<file path="src/rtl/psum_drain.sv">
// psum_drain: resolves a PE column's carry-save partial-sum pair with a two-stage
// split adder and streams the results out through a credit-guarded FIFO.
module psum_drain #(
  parameter int SIZE  = 16,
  parameter int DEPTH = 8
) (
  input  logic                   clk,
  input  logic                   rst,
  input  logic                   in_valid,
  output logic                   in_ready,
  input  logic [SIZE+15:0]       psum0,
  input  logic [SIZE+15:0]       psum1,
  input  logic                   in_last,
  output logic                   out_valid,
  input  logic                   out_ready,
  output logic [SIZE+15:0]       out_data,
  output logic                   out_last,
  output logic [$clog2(DEPTH):0] occupancy
);

  localparam int W  = SIZE + 16;
  localparam int H  = W / 2;
  localparam int UW = W - H;
  localparam int AW = $clog2(DEPTH);
  localparam int CW = AW + 1;
  localparam int KW = CW + 1;
  localparam logic [KW-1:0] DEPTH_K = KW'(DEPTH);
  localparam logic [CW-1:0] OCC_ONE = CW'(1);
  localparam logic [AW-1:0] PTR_ONE = AW'(1);

  // stage 1: low-half sum with its carry, raw upper halves
  logic          s1_valid_r;
  logic [H:0]    s1_low_r;
  logic [UW-1:0] s1_hi0_r;
  logic [UW-1:0] s1_hi1_r;
  logic          s1_last_r;

  // stage 2: fully resolved result
  logic          s2_valid_r;
  logic [H-1:0]  s2_low_r;
  logic [UW-1:0] s2_up_r;
  logic          s2_last_r;

  logic [W:0]    mem_r [DEPTH];
  logic [AW-1:0] wr_ptr_r;
  logic [AW-1:0] rd_ptr_r;
  logic [CW-1:0] occ_r;

  logic [KW-1:0] credit_s;
  logic          in_ready_s;
  logic          accept_s;
  logic          out_valid_s;
  logic          pop_s;
  logic          push_s;
  logic [H:0]    low_sum_s;
  logic [UW-1:0] up_sum_s;
  logic [W:0]    head_s;

  // Handshakes, credit and adder halves; in_ready depends on state and rst only
  always_comb begin
    credit_s    = {1'b0, occ_r} + {{(KW-1){1'b0}}, s1_valid_r} + {{(KW-1){1'b0}}, s2_valid_r};
    in_ready_s  = 1'b0;
    out_valid_s = 1'b0;
    if (rst) begin
      in_ready_s  = 1'b0;
      out_valid_s = 1'b0;
    end else begin
      in_ready_s  = (credit_s < DEPTH_K);
      out_valid_s = (occ_r != {CW{1'b0}});
    end
    accept_s  = in_valid && in_ready_s;
    pop_s     = out_valid_s && out_ready;
    push_s    = s2_valid_r;
    low_sum_s = {1'b0, psum0[H-1:0]} + {1'b0, psum1[H-1:0]};
    up_sum_s  = s1_hi0_r + s1_hi1_r + {{(UW-1){1'b0}}, s1_low_r[H]};
    head_s    = mem_r[rd_ptr_r];
  end

  // Output view of the FIFO head, forced quiet while empty or in reset
  always_comb begin
    in_ready  = in_ready_s;
    out_valid = out_valid_s;
    out_data  = {W{1'b0}};
    out_last  = 1'b0;
    occupancy = {CW{1'b0}};
    if (out_valid_s) begin
      out_data = head_s[W-1:0];
      out_last = head_s[W];
    end else begin
      out_data = {W{1'b0}};
      out_last = 1'b0;
    end
    if (rst) begin
      occupancy = {CW{1'b0}};
    end else begin
      occupancy = occ_r;
    end
  end

  // Stage 1 register: captures an accepted pair
  always_ff @(posedge clk) begin
    if (rst) begin
      s1_valid_r <= 1'b0;
      s1_low_r   <= {(H+1){1'b0}};
      s1_hi0_r   <= {UW{1'b0}};
      s1_hi1_r   <= {UW{1'b0}};
      s1_last_r  <= 1'b0;
    end else begin
      s1_valid_r <= accept_s;
      if (accept_s) begin
        s1_low_r  <= low_sum_s;
        s1_hi0_r  <= psum0[W-1:H];
        s1_hi1_r  <= psum1[W-1:H];
        s1_last_r <= in_last;
      end
    end
  end

  // Stage 2 register: upper half absorbs the low-half carry
  always_ff @(posedge clk) begin
    if (rst) begin
      s2_valid_r <= 1'b0;
      s2_low_r   <= {H{1'b0}};
      s2_up_r    <= {UW{1'b0}};
      s2_last_r  <= 1'b0;
    end else begin
      s2_valid_r <= s1_valid_r;
      if (s1_valid_r) begin
        s2_low_r  <= s1_low_r[H-1:0];
        s2_up_r   <= up_sum_s;
        s2_last_r <= s1_last_r;
      end
    end
  end

  // FIFO storage; credit accounting guarantees there is room on every push
  always_ff @(posedge clk) begin
    if (!rst && push_s) begin
      mem_r[wr_ptr_r] <= {s2_last_r, s2_up_r, s2_low_r};
    end
  end

  // FIFO pointers and occupancy counter
  always_ff @(posedge clk) begin
    if (rst) begin
      wr_ptr_r <= {AW{1'b0}};
      rd_ptr_r <= {AW{1'b0}};
      occ_r    <= {CW{1'b0}};
    end else begin
      if (push_s) begin
        wr_ptr_r <= wr_ptr_r + PTR_ONE;
      end
      if (pop_s) begin
        rd_ptr_r <= rd_ptr_r + PTR_ONE;
      end
      case ({push_s, pop_s})
        2'b10:   occ_r <= occ_r + OCC_ONE;
        2'b01:   occ_r <= occ_r - OCC_ONE;
        default: occ_r <= occ_r;
      endcase
    end
  end

endmodule

</file>
<file path="config.mk">
export PLATFORM = ihp-sg13g2
export DESIGN_NAME = psum_drain
export DESIGN_NICKNAME = d
export VERILOG_FILES = /design/src/rtl/psum_drain.sv
export SDC_FILE = /design/constraint.sdc
export NUM_CORES = 1
export LEC_CHECK = 0
export BUFFER_PORTS_ARGS = -buffer_cell sg13g2_buf_4
export CORE_ASPECT_RATIO = 1.75
export CORE_UTILIZATION = 32
export CTS_CLUSTER_DIAMETER = 60
export DETAILED_ROUTE_END_ITERATION = 10
export PLACE_DENSITY = 0.54
export SKIP_LAST_GASP = 1
export SYNTH_ARGS = -nofsm -noshare
export SYNTH_HDL_FRONTEND = slang
export SYNTH_SLANG_ARGS = --single-unit
export TNS_END_PERCENT = 1
</file>
<file path="constraint.sdc">
create_clock -name clk -period 2.6 [get_ports clk]
set_input_delay 0.26 -clock clk [delete_from_list [all_inputs] [get_ports clk]]
set_output_delay 0.26 -clock clk [all_outputs]
set_load 0.1 [all_outputs]
</file>
; Word-level counts from Yosys, hierarchy flattened
; Memory sizes are Yosys's and may differ from the RTL's. A register that Yosys moved wholly into a read port is not among the register bits.
; Index checks and enable logic that the tools add are counted.
[totals]
rom_bits = 0
input_bits = 69
mem_count = 1
word_cells = 41
mem_bits_rw = 264
regBits = 95
latch_bits = 0
output_inout_bits = 39
[classes]
order_cmp = 1
reduce_logical = 6
bitwise = 0
shift = 0
addsub = 9
multipliers = 0
mux = 10
div = 0
eq_ne = 2
[mem_list]
columns = name, words, word_bits, read_ports, rd_ports_with_merged_regs, wr, line_no
row1 = mem_r, 8, 33, 1, 1, 1, 44  ; logic [W:0] mem_r [DEPTH];
[ops]
columns = cell, count
row1 = 2-to-1 mux 32 bit, 1
row2 = adder 16 x 16 -> 17 bit, 1
row3 = adder 16 x 1 -> 16 bit, 1
row4 = adder 16 bit, 1
row5 = one-hot mux 4 bit (2 select lines), 1
row6 = "adder 3 x 1 -> 3 bit, second input constant", 2
row7 = 2-to-1 mux 3 bit, 2
row8 = adder 4 x 1 -> 5 bit, 1
row9 = adder 5 x 1 -> 5 bit, 1
row10 = "less-than comparator 5 x 4 -> 1 bit, second input constant", 1
row11 = 2-to-1 mux 1 bit, 5
row12 = "adder 4 x 1 -> 4 bit, second input constant", 1
row13 = 2-to-1 mux 4 bit, 1
row14 = nonzero test 4 bit, 1
row15 = "subtractor 4 x 1 -> 4 bit, second input constant", 1
row16 = logical AND 1 bit, 3
row17 = "equality test 2 x 1 -> 1 bit, second input constant", 1
row18 = "equality test 2 bit, second input constant", 1
row19 = nonzero test 2 bit, 1
row20 = logical NOT 1 bit, 1

; Logic depth before layout (Yosys ltp)
; Gate-level depths: netlist of run 1.
[logic_depth]
depth_word = 5
ltp_mapped = 14
depth_no_buf = 11

; Worst setup path after synthesis of run 1
; OpenSTA, ideal clock, no wires.
[synth_timing]
path_type = reg-to-reg
start = register occ_r[0]
end = register s1_low_r[15]
arrival_ns = 2.215
synth_period_minus_slack_ns = 2.344
slack_ns = 0.256
setup_ns = 0.129
path_stages_with_launch = 12
path_cell_list = dfrbpq_1 -> buf_1 -> o21ai_1 -> a21oi_1 -> nor3_1 -> nand2_1 -> buf_1 -> inv_1 -> buf_1 -> buf_1 -> nand4_1 -> o21ai_1
[synth_between]
elab_chain_len = 5
[synth_lines]
columns = item, line_no
row1 = start: declaration, 47  ; logic [CW-1:0] occ_r;
row2 = start signal: assignment, 148  ; occ_r <= {CW{1'b0}};
row3 = start signal: assignment, 157  ; 2'b10: occ_r <= occ_r + OCC_ONE;
row4 = start signal: assignment, 158  ; 2'b01: occ_r <= occ_r - OCC_ONE;
row5 = adder 4 x 1 -> 5 bit, 61  ; credit_s = {1'b0, occ_r} + {{(KW-1){1'b0}}, s1_valid_r} + {{(KW-1){1'b0}}, s2_valid_r};
row6 = adder 5 x 1 -> 5 bit, 61
row7 = less-than comparator 5 x 4 -> 1 bit, 68  ; in_ready_s = (credit_s < DEPTH_K);
row8 = 2-to-1 mux 1 bit, 64  ; if (rst) begin
row9 = net in_ready, 10  ; output logic in_ready,
row10 = logical AND 1 bit, 71  ; accept_s = in_valid && in_ready_s;
row11 = end signal: assignment, 104  ; s1_low_r <= {(H+1){1'b0}};
row12 = end signal: assignment, 111  ; s1_low_r <= low_sum_s;
row13 = end: declaration, 33  ; logic [H:0] s1_low_r;
; The timed path passes the listed nets, and every way through them passes these cells.
; A chain may end at the register's enable or synchronous reset.

==> flow_summary.json, run 1 <==
{
  "synth-main-ff-cell": "dfrbpq_1",
  "synth_comb_area_leader": "multiplexers",
  "synth_xor_area_frac": 0.03015,
  "syn-instance-count": 1504,
  "required_ps": 2340,
  "busiest_layer": "Metal2",
  "finalHoldViolCount": 0,
  "diodes": 0,
  "leakage_nw": 4001,
  "crit_path_cell_trace": "buf_1 -> mux4_1 -> nand2b_1 -> a21oi_1 -> buf_4",
  "outcome": "complete, no violations",
  "fp.dieH_um": 455.0,
  "grt.total_usage": 0.06110,
  "cts_setup_buffers": 0,
  "utilization": 0.3932,
  "taps": 0,
  "worstReg2RegStart": "s1_hi1_r[0]$_SDFFE_PP0P_",
  "grtUsagemetal3": 0.09668,
  "slowest_stage": "buf_1",
  "root_buffer": "buf_16",
  "port_buffers": 107,
  "clkLatencyLatePin_ps": 280,
  "gr-total-overflow": 0,
  "clock_sinks": 362,
  "grt_start_max_net_pins": 9,
  "grtUsagemetal4": 0.0002717,
  "yosys-top-cells-count": "362 x dfrbpq_1, 263 x mux2_1, 168 x buf_1, 142 x nand2_1, 79 x o21ai_1",
  "pre_cts_slack_ps": 465.2,
  "wl_per_cell_um": 28.74,
  "period_share": 0.8074,
  "post-synth-top-count-cell": "dfrbpq_1",
  "grt_pass1_wl_mm": 89.84,
  "first_pass_iters": 4,
  "drv_fanout": 0,
  "path_clk_slew_ps": 20,
  "dieWidth_um": 275.0,
  "synth_top_area_share": 0.5498,
  "clockBufferDepth": 3,
  "grt_pass1_vias": 12510,
  "num_rows": 110,
  "finalSetupTns_ps": 0,
  "setup_violations": 0,
  "area_growth_syn_to_layout_pct": 21.42,
  "core-area_mm2": 0.09959,
  "cts_tree": "done",
  "fmax_mhz": 476.3,
  "clock_skew_ps": 7.581,
  "syn_area_per_cell_um2": 21.44,
  "gp_congestion": 0.5023,
  "hold_start": "psum1[30]",
  "finalWorstSetupSlack_ps": 500.7,
  "antenna_found_initial": 0,
  "use_metal2": 0.1529,
  "vias": 11490,
  "synth-simple-area-share": 0.09490,
  "cpPeakStageDelay_ps": 400,
  "critPathKind": "reg -> out",
  "dp_hpwl_mm": 44.29,
  "initial_core_util": 0.3238,
  "drt.antenna.violating_nets": 0,
  "numCtsBuffers": 57,
  "timing.slew.headroom": 0.7415,
  "drc_errors": 0,
  "rsz0062_at_grt": "false",
  "totalWireLength_mm": 58.19,
  "ctsHtreeMaxLevel": 3,
  "layout-drive-gt1-share": 0.09481,
  "maxCapViolations": 0,
  "p_total_mw": 13.95,
  "crit_fanout": 8,
  "hold_ws_ps": 134.3,
  "ys_types": 31,
  "worstPathArrival_ps": 1840,
  "nets": 2088,
  "hold_path.class": "in -> reg",
  "worst_pin_slew_ps": 648.1,
  "maxSlewViolCount": 0,
  "hold_buffers": 0,
  "seq_area_frac_synth": 0.5498,
  "synth_largest_area_cell": "dfrbpq_1",
  "ir_drop_uv": 7226,
  "power_density_mw_per_mm2": 356.1,
  "cts_resized": 0,
  "ys_top_cells_by_area": "dfrbpq_1 55%, mux2_1 15%, mux4_1 7.8%, buf_1 3.8%, nand2_1 3.2%",
  "post_drt_via_cell_ratio": 5.674,
  "io_pins": 108,
  "crit_path_start_kind": "register",
  "syn-cell-area_mm2": 0.03225,
  "drt_first_iter_violations": 382,
  "synthMuxAreaShare": 0.2259,
  "setup.worst_path.end_class": "primary output",
  "dieArea_mm2": 0.1251,
  "min_period_ps": 2099,
  "synth_seq_cells": 362,
  "synth_compound_area_frac": 0.05558,
  "ys_warn_count": 1
}
layout by cell type (no fill, tap or decap), drive strengths merged, types with 48 or more instances in the layout:
| cell type | n |
|---|---|
| tiehi | 362 |
| mux4 | 66 |
| o21ai | 79 |
| mux2 | 263 |
| nand2 | 142 |
| buf | 330 |
| nor2 | 48 |
| dfrbpq | 362 |
| nand2b | 59 |
| a21oi | 80 |
area by class of cell:
cell class                 count  area, um^2
inverter                      21       114.3
sequential                   362       17730
tie                          362        2627
fill                        6028       60430
clock inverter                 4       23.59
multi-input combinational    946       13110
clock buffer                  61        2723
timing repair buffer         269        2827
path summary, 6_finish.rpt:
kind	end	slack [ps]	depth (start not counted)
hold / removal	s1_hi1_r[14]$_SDFFE_PP0P_	130	3
hold reg to reg	mem_r[0][30]$_DFFE_PP_	290	2
setup reg to reg	s2_up_r[14]$_SDFFE_PP0P_	580	11
setup / recovery	out_data[30]	500	5
worst max-delay path: cells and delay by family (launching register included):
| family | cells | cell delay [ps] |
|---|---|---|
| AOI/OAI and AO/OA | 1 | 230 |
| buffers and inverters | 2 | 660 |
| DFF | 1 | 340 |
| muxes | 1 | 260 |
| and+or+nand+nor | 1 | 70 |
per-stage QoR:
step / std cells / cell area (um^2)
2_1_floorplan: 1865 / 34870
3_3_place_gp: 1960 / 36420
3_5_place_dp: 1960 / 36420
4_1_cts: 2025 / 39160
5_1_grt: 2025 / 39160
6_report: 2025 / 39160
cell families (layout without fill, tap and decap cells):
| family | count (synthesis) | after routing |
|---|---|---|
| AOI/OAI and AO/OA | 185 | 185 |
| other | 1 | 362 |
| DFF | 362 | 362 |
| xor gates and xnor gates | 67 | 67 |
| buffers and inverters | 195 | 355 |
| muxes | 329 | 329 |
| and+or+nand+nor | 365 | 365 |
metal layers:
metal	vias to the layer above	wire, um
Metal1	6274	-
Metal2	5116	31810
Metal3	100	25690
Metal4	0	697
Metal5	-	0
flip-flops by register name, summed over array words and instances (netlist names), named ones only:
| register | count |
|---|---|
| s2_up_r | 16 |
| s1_valid_r | 1 |
| s1_hi0_r | 16 |
| s1_hi1_r | 16 |
| wr_ptr_r | 3 |
| mem_r | 264 |
| push_s | 1 |
| s2_last_r | 1 |
| s2_low_r | 16 |
| occ_r | 4 |
| s1_last_r | 1 |
| s1_low_r | 17 |
| rd_ptr_r | 3 |
power by group:
part,switching [mW],internal (mW)
registers,0.101,7.82
logic,0.552,0.428
clock network,1.69,3.36
total,2.34,11.6
No activity file was read; power rests on OpenSTA's default activity.
==> run 2, diff against run 1 <==
ABC_AREA = 1   (was default)
clock period = 2.15 ns   (was 2.6 ns; I/O delays follow)
==> run 2 against run 1 <==
Compared with the run above:
- non-clock buffer count increased by 87
- sequential share of layout area decreased by 0.41 points
- combinational power increased by 36%
- core utilization increased by 1.0 points
- via count increased by 26%
- global-route usage increased by 0.38 points
- critical path type unchanged
- critical endpoint is now out_data[7]
- area after synthesis decreased by 1.5%
- total power increased by 22%
- die area decreased by 1.4%
- sequential cell count unchanged
==> flow_summary.json, run 2 <==
{
  "grt_start_max_net_pins": 9,
  "clock_skew_ps": 7.745,
  "timing.slew.headroom": 0.8761,
  "port_buffers": 107,
  "worstReg2RegStart": "s1_low_r[16]$_SDFFE_PP0P_",
  "drc_errors": 0,
  "synth_top_area_share": 0.5583,
  "io_pins": 108,
  "ys_warn_count": 1,
  "area_growth_syn_to_layout_pct": 24.41,
  "grt.total_usage": 0.06494,
  "grt_pass1_wl_mm": 96.11,
  "wl_per_cell_um": 23.21,
  "rsz0062_at_grt": "true",
  "hold_buffers": 0,
  "gp_congestion": 0.4993,
  "p_total_mw": 16.98,
  "ctsHtreeMaxLevel": 3,
  "clock_sinks": 362,
  "mostFrequentLayoutCell": "o21ai_1",
  "fp.dieH_um": 451.8,
  "period_share": 0.9115,
  "maxSlewViolCount": 0,
  "syn-instance-count": 2015,
  "critPathKind": "reg -> out",
  "crit_path_start_kind": "register",
  "ys_types": 26,
  "worstPathArrival_ps": 1740,
  "place_area_mm2": 0.03683,
  "worstRegToRegCells": 21,
  "drt_first_iter_violations": 660,
  "synth_seq_cells": 362,
  "route.metal4.wl_um": 966,
  "syn_area_per_cell_um2": 15.76,
  "required_ps": 1930,
  "layout-drive-gt1-share": 0.09170,
  "min_path_cells": 2,
  "crit_fanout": 8,
  "final_cell_mix": "485 x o21ai_1, 362 x dfrbpq_1, 362 x tiehi, 349 x nand2_1, 222 x buf_1",
  "ir_drop_uv": 5830,
  "diodes": 0,
  "top_register": "mem_r",
  "drt.antenna.violating_nets": 0,
  "numCtsBuffers": 56,
  "place_inst": 2586,
  "finalSetupTns_ps": 0,
  "route.metal3.wl_mm": 25.56,
  "dieWidth_um": 273.2,
  "num_rows": 109,
  "synth-main-ff-cell": "dfrbpq_1",
  "cpPeakStageDelay_ps": 250,
  "r2r-end": "s2_up_r[12]$_SDFFE_PP0P_",
  "dieArea_mm2": 0.1234,
  "critPathBufInv": 4,
  "wl_metal2_mm": 34.97,
  "drv_fanout": 0,
  "gr-total-overflow": 0,
  "crit_path_cell_trace": "buf_1 -> buf_1 -> buf_1 -> mux2_1 -> a22oi_1 -> a21oi_1 -> buf_4",
  "vias": 14480,
  "ys_top_cells_by_area": "dfrbpq_1 56%, o21ai_1 14%, nand2_1 8.0%, a21oi_1 5.5%, buf_1 3.2%",
  "nets": 2713,
  "post_drt_via_cell_ratio": 5.465,
  "final_cell_area_mm2": 0.03952,
  "core-area_mm2": 0.09790,
  "path_clk_slew_ps": 20,
  "yosys-top-cells-count": "485 x o21ai_1, 362 x dfrbpq_1, 349 x nand2_1, 194 x a21oi_1, 173 x inv_1",
  "hold_end": "s1_low_r[16]$_SDFFE_PP0P_",
  "dp_hpwl_mm": 48.31,
  "clkLatencyLatePin_ps": 280,
  "taps": 0,
  "first_pass_iters": 5,
  "root_buffer": "buf_16",
  "antenna_found_initial": 0,
  "fmax_mhz": 510.3,
  "worst_pin_slew_ps": 310.7,
  "hold_start": "rst",
  "seq_area_frac_synth": 0.5583,
  "slowest_stage": "buf_1",
  "leakage_nw": 3821,
  "setup.worst_path.end_class": "primary output",
  "maxCapViolations": 0,
  "min_period_ps": 1960,
  "initial_core_util": 0.3245,
  "outcome": "complete, no violations",
  "synth_largest_area_cell": "dfrbpq_1",
  "cts_tree": "done",
  "syn-cell-area_mm2": 0.03176,
  "largest_reg_flops": 264,
  "post-synth-top-count-cell": "o21ai_1",
  "top_regs": "mem_r: 264 flops, s1_low_r: 17 flops",
  "clockBufferDepth": 3,
  "setup_violations": 0,
  "cts_setup_buffers": 0,
  "ff2ff_setup_slack_ps": 490,
  "nFillCells": 6198,
  "finalHoldViolCount": 0,
  "path_delay_family": "buffers and inverters",
  "power_density_mw_per_mm2": 429.6,
  "hold_path.class": "in -> reg",
  "final_cells": 2650,
  "cp_common_cell": "buf_1",
  "totalWireLength_mm": 61.50,
  "grt_pass1_vias": 14920
}
## run 2: cell count changes in the layout (fill, tap and decap cells not counted), moves of 22 or more
cell / delta
inv_1: +153
buf_1: +81
mux2_1: -230
o21ai_1: +406
mux4_1: -66
a21oi_1: +107
nor3_1: -22
nand2_1: +207
a22oi_1: +32
nand2_2: +30
## run 2: through the flow
stage	hold WS [ps]	setup WS [ps]	utilization
6_report	93.62	190.2	0.4037
5_1_grt	38.12	-10.65	0.4037
4_1_cts	42.60	73.22	0.4037
3_5_place_dp	279.8	309.1	0.3763
3_3_place_gp	276.1	301.5	0.3762
2_1_floorplan	257.2	152.7	-
## run 2: cell type report
type | instances | area (um^2) | area share
Clock buffer | 59 | 2654 | 0.06717
Timing Repair Buffer | 356 | 3466 | 0.08769
Tie cell | 362 | 2627 | 0.06648
Inverter | 174 | 948.9 | 0.02401
Multi-Input combinational cell | 1332 | 12060 | 0.3052
Sequential cell | 362 | 17730 | 0.4487
Clock inverter | 5 | 29.03 | 0.0007346
## run 2: timing repair
item,in CTS,in global routing
resized for setup,0,1
setup endpoints to repair,0,10
hold endpoints to repair,0,0
## run 2: worst max-delay path by stage
stage / from / endpoint / slack [ps] / cells past startpoint
CTS: register / out_data[29] / 70 / 7
global route: register / out_data[6] / -10 / 7
finish: register / out_data[7] / 190 / 7
floorplan: rst / out_data[22] / 150 / 7
detailed placement: psum1[0] / s1_low_r[16]$_SDFFE_PP0P_ / 310 / 21
global placement: psum1[0] / s1_low_r[16]$_SDFFE_PP0P_ / 300 / 21
## run 2: where the power goes
| part | internal, mW | total (mW) | switching [mW] |
|---|---|---|---|
| registers | 9.52 | 9.63 | 0.105 |
| logic | 0.438 | 1.33 | 0.891 |
| clock network | 3.96 | 6.02 | 2.06 |
## run 2: cell families after synthesis
group	after synthesis	synth area share
AOI/OAI and AO/OA	716	0.2069
and+or+nand+nor	543	0.1340
DFF	362	0.5583
buffers and inverters	320	0.06346
xor gates and xnor gates	40	0.01828
muxes	33	0.01885
other	1	0.0002285
## run 2: worst reg2reg max path, stage by stage, from the launching register on
cell,delay [ps]
dfrbpq_1,200
inv_1,40
o21ai_1,140
nand2_1,90
nand2_2,50
nand2_2,50
nand2_2,50
nand2_2,50
nand2_2,50
nand2_2,50
nand2_2,50
nand2_2,60
nand2_2,40
nand2_2,60
o21ai_1,130
nand2_1,90
nand2b_2,40
nand3_1,60
nand2_1,80
nor2_1,50
nor2_1,60
a21oi_1,60
## run 2: metal layers
metal | vias to the layer above | share of wire | track usage
Metal5 | - | 0.000065 | 0
Metal4 | 4 | 0.016 | 0.0006471
Metal3 | 159 | 0.42 | 0.09843
Metal2 | 6439 | 0.57 | 0.1666
Metal1 | 7881 | - | -
==> run 3, diff against run 2 <==
CAP_MARGIN = 20   (was default)
GPL_TIMING_DRIVEN = 0   (was default)
==> run 3 against run 2 <==
Compared with the run above:
- clock power about the same
- critical path depth grew 3
- maximum frequency down 3.4%
- sequential cell count unchanged
- via count is 8.5% higher
- combinational power up 11%
- core utilization rose by 0.54 points
- die area unchanged
- sequential share of layout area is 0.60 points lower
- critical endpoint is now out_data[26]
==> flow_summary.json, run 3 (same netlist as run 2, synthesis figures left out) <==
{
  "clock_sinks": 362,
  "dp_hpwl_mm": 67.06,
  "outcome": "complete, no violations",
  "numCtsBuffers": 56,
  "layout-drive-gt1-share": 0.09837,
  "fmax_mhz": 492.8,
  "final_cell_mix": "485 x o21ai_1, 362 x dfrbpq_1, 362 x tiehi, 349 x nand2_1, 256 x buf_1",
  "dieArea_mm2": 0.1234,
  "ctsHtreeMaxLevel": 3,
  "power_density_mw_per_mm2": 426.3,
  "crit_fanout": 8,
  "post_drt_via_cell_ratio": 5.832,
  "cts_tree": "done",
  "maxCapViolations": 0,
  "timing.slew.headroom": 0.8684,
  "ir_drop_uv": 9539,
  "worstPathArrival_ps": 1810,
  "worst_pin_slew_ps": 330.0,
  "worstReg2RegStart": "push_s$_SDFF_PP0_",
  "drt.antenna.violating_nets": 0,
  "antenna_found_initial": 0,
  "totalWireLength_mm": 81.51,
  "drt_first_iter_violations": 992,
  "p_clk_frac": 0.351,
  "power_switching_share": 0.1859,
  "setup_violations": 0,
  "grt_pass1_vias": 15850,
  "p_int_mw": 13.90,
  "port_buffers": 106,
  "vias": 15710,
  "wl_per_cell_um": 30.26,
  "leakage_nw": 3798,
  "hold_path.class": "in -> reg",
  "finalHoldViolCount": 0,
  "grt_pass1_wl_mm": 118.9,
  "taps": 0,
  "largest_reg_flops": 264,
  "dieWidth_um": 273.2,
  "initial_core_util": 0.3245,
  "worstRegToRegCells": 9,
  "area_growth_syn_to_layout_pct": 26.09,
  "grt.total_usage": 0.08578,
  "path_clk_slew_ps": 20,
  "first_pass_iters": 5,
  "setup.worst_path.end_class": "primary output",
  "drv_fanout": 0,
  "diodes": 0,
  "min_path_cells": 3,
  "critPathKind": "reg -> out",
  "hold_end": "s1_hi0_r[1]$_SDFFE_PP0P_",
  "min_period_ps": 2029,
  "rsz0062_at_grt": "true",
  "hold_start": "psum0[17]",
  "mostFrequentLayoutCell": "o21ai_1",
  "drc_errors": 0,
  "p_switching_mw": 3.173,
  "r2r-end": "mem_r[0][30]$_DFFE_PP_",
  "core-area_mm2": 0.09790,
  "combPwrFrac": 0.086,
  "fp.dieH_um": 451.8,
  "num_rows": 109,
  "io_pins": 108,
  "clock_skew_ps": 8.899,
  "gp_congestion": 0.4933,
  "nets": 2759,
  "period_share": 0.9438,
  "maxSlewViolCount": 0,
  "clkLatencyLatePin_ps": 280,
  "clockBufferDepth": 3,
  "crit_path_start_kind": "register",
  "root_buffer": "buf_16",
  "gr-total-overflow": 0,
  "finalSetupTns_ps": 0,
  "top_regs": "mem_r: 264 flops, s1_low_r: 17 flops",
  "top_register": "mem_r",
  "required_ps": 1930,
  "hold_buffers": 0,
  "finalWorstSetupSlack_ps": 120.8,
  "pre_cts_slack_ps": -128.8,
  "grt_start_max_net_pins": 9,
  "ff2ff_setup_slack_ps": 190,
  "p_seq_frac": 0.563
}
-- run 3: cell types whose count changed in the layout (fill, tap and decap cells not counted), moves of 3 or more --
| cell | previous run | this run |
|---|---|---|
| buf_1 | 222 | 256 |
| a21oi_1 | 185 | 176 |
| buf_4 | 112 | 100 |
| inv_1 | 177 | 174 |
| buf_8 | 3 | 19 |
| a21oi_2 | 11 | 20 |
| buf_2 | 20 | 28 |
-- run 3: final cells by class --
| type | count | area [um^2] |
|---|---|---|
| clock inverter | 4 | 34.47 |
| buffer | 146 | 1083 |
| tie | 362 | 2627 |
| clock buffer | 58 | 2609 |
| fill | 6174 | 57840 |
| timing repair buffer | 256 | 2905 |
| inverter | 174 | 948.9 |
| sequential | 362 | 17730 |
| multi-input combinational | 1332 | 12110 |
-- run 3: critical path, cell delays in order (launching register included) --
cell      delay, ps
dfrbpq_1        180
buf_1           120
buf_4           160
buf_1           110
buf_2           170
buf_2           160
buf_2           170
nand2b_1         90
a22oi_1         130
a21oi_2         100
buf_8           140
-- run 3: power by group through the flow --
| stage | Combinational [mW] | Clock [mW] | Sequential, mW |
|---|---|---|---|
| floorplan | 0.925 | 0 | 9.66 |
| global placement | 1.33 | 0 | 9.68 |
| detailed placement | 1.42 | 0 | 9.69 |
| CTS | 1.44 | 6.04 | 9.62 |
| global route | 1.63 | 6.28 | 9.64 |
| finish | 1.47 | 5.99 | 9.62 |
-- run 3: worst max path at each step --
stage,startpoint,to,slack (ps)
finish,register,out_data[26],120
CTS,register,out_data[3],-40
floorplan,rst,out_data[22],150
global placement,register,out_data[1],170
global route,register,out_last,-50
detailed placement,register,out_data[6],-130
-- run 3: per-stage QoR --
stage | hold slack (ps) | area (um^2) | total power [mW] | instances | util
floorplan | 257.2 | 34440 | 10.58 | 2376 | -
global placement | 274.5 | 35980 | 11.01 | 2482 | 0.3675
detailed placement | 280.8 | 37060 | 11.12 | 2632 | 0.3786
CTS | 57.20 | 39830 | 17.11 | 2694 | 0.4068
global route | 50.63 | 40050 | 17.55 | 2694 | 0.4091
finish | 111.5 | 40050 | 17.07 | 2694 | 0.4091
-- run 3: what timing repair did --
| action | in CTS | in global routing |
|---|---|---|
| setup endpoints to repair | 33 | 37 |
| cloned | 0 | 0 |
| resized for setup | 33 | 42 |
| setup buffers | 0 | 0 |
-- run 3: per-layer routing --
layer | track usage | vias to the layer above | wire, um
Metal1 | - | 7986 | -
Metal3 | 0.1147 | 476 | 29820
Metal4 | 0.006301 | 10 | 4830
Metal2 | 0.2334 | 7240 | 46780
Metal5 | 0 | - | 75
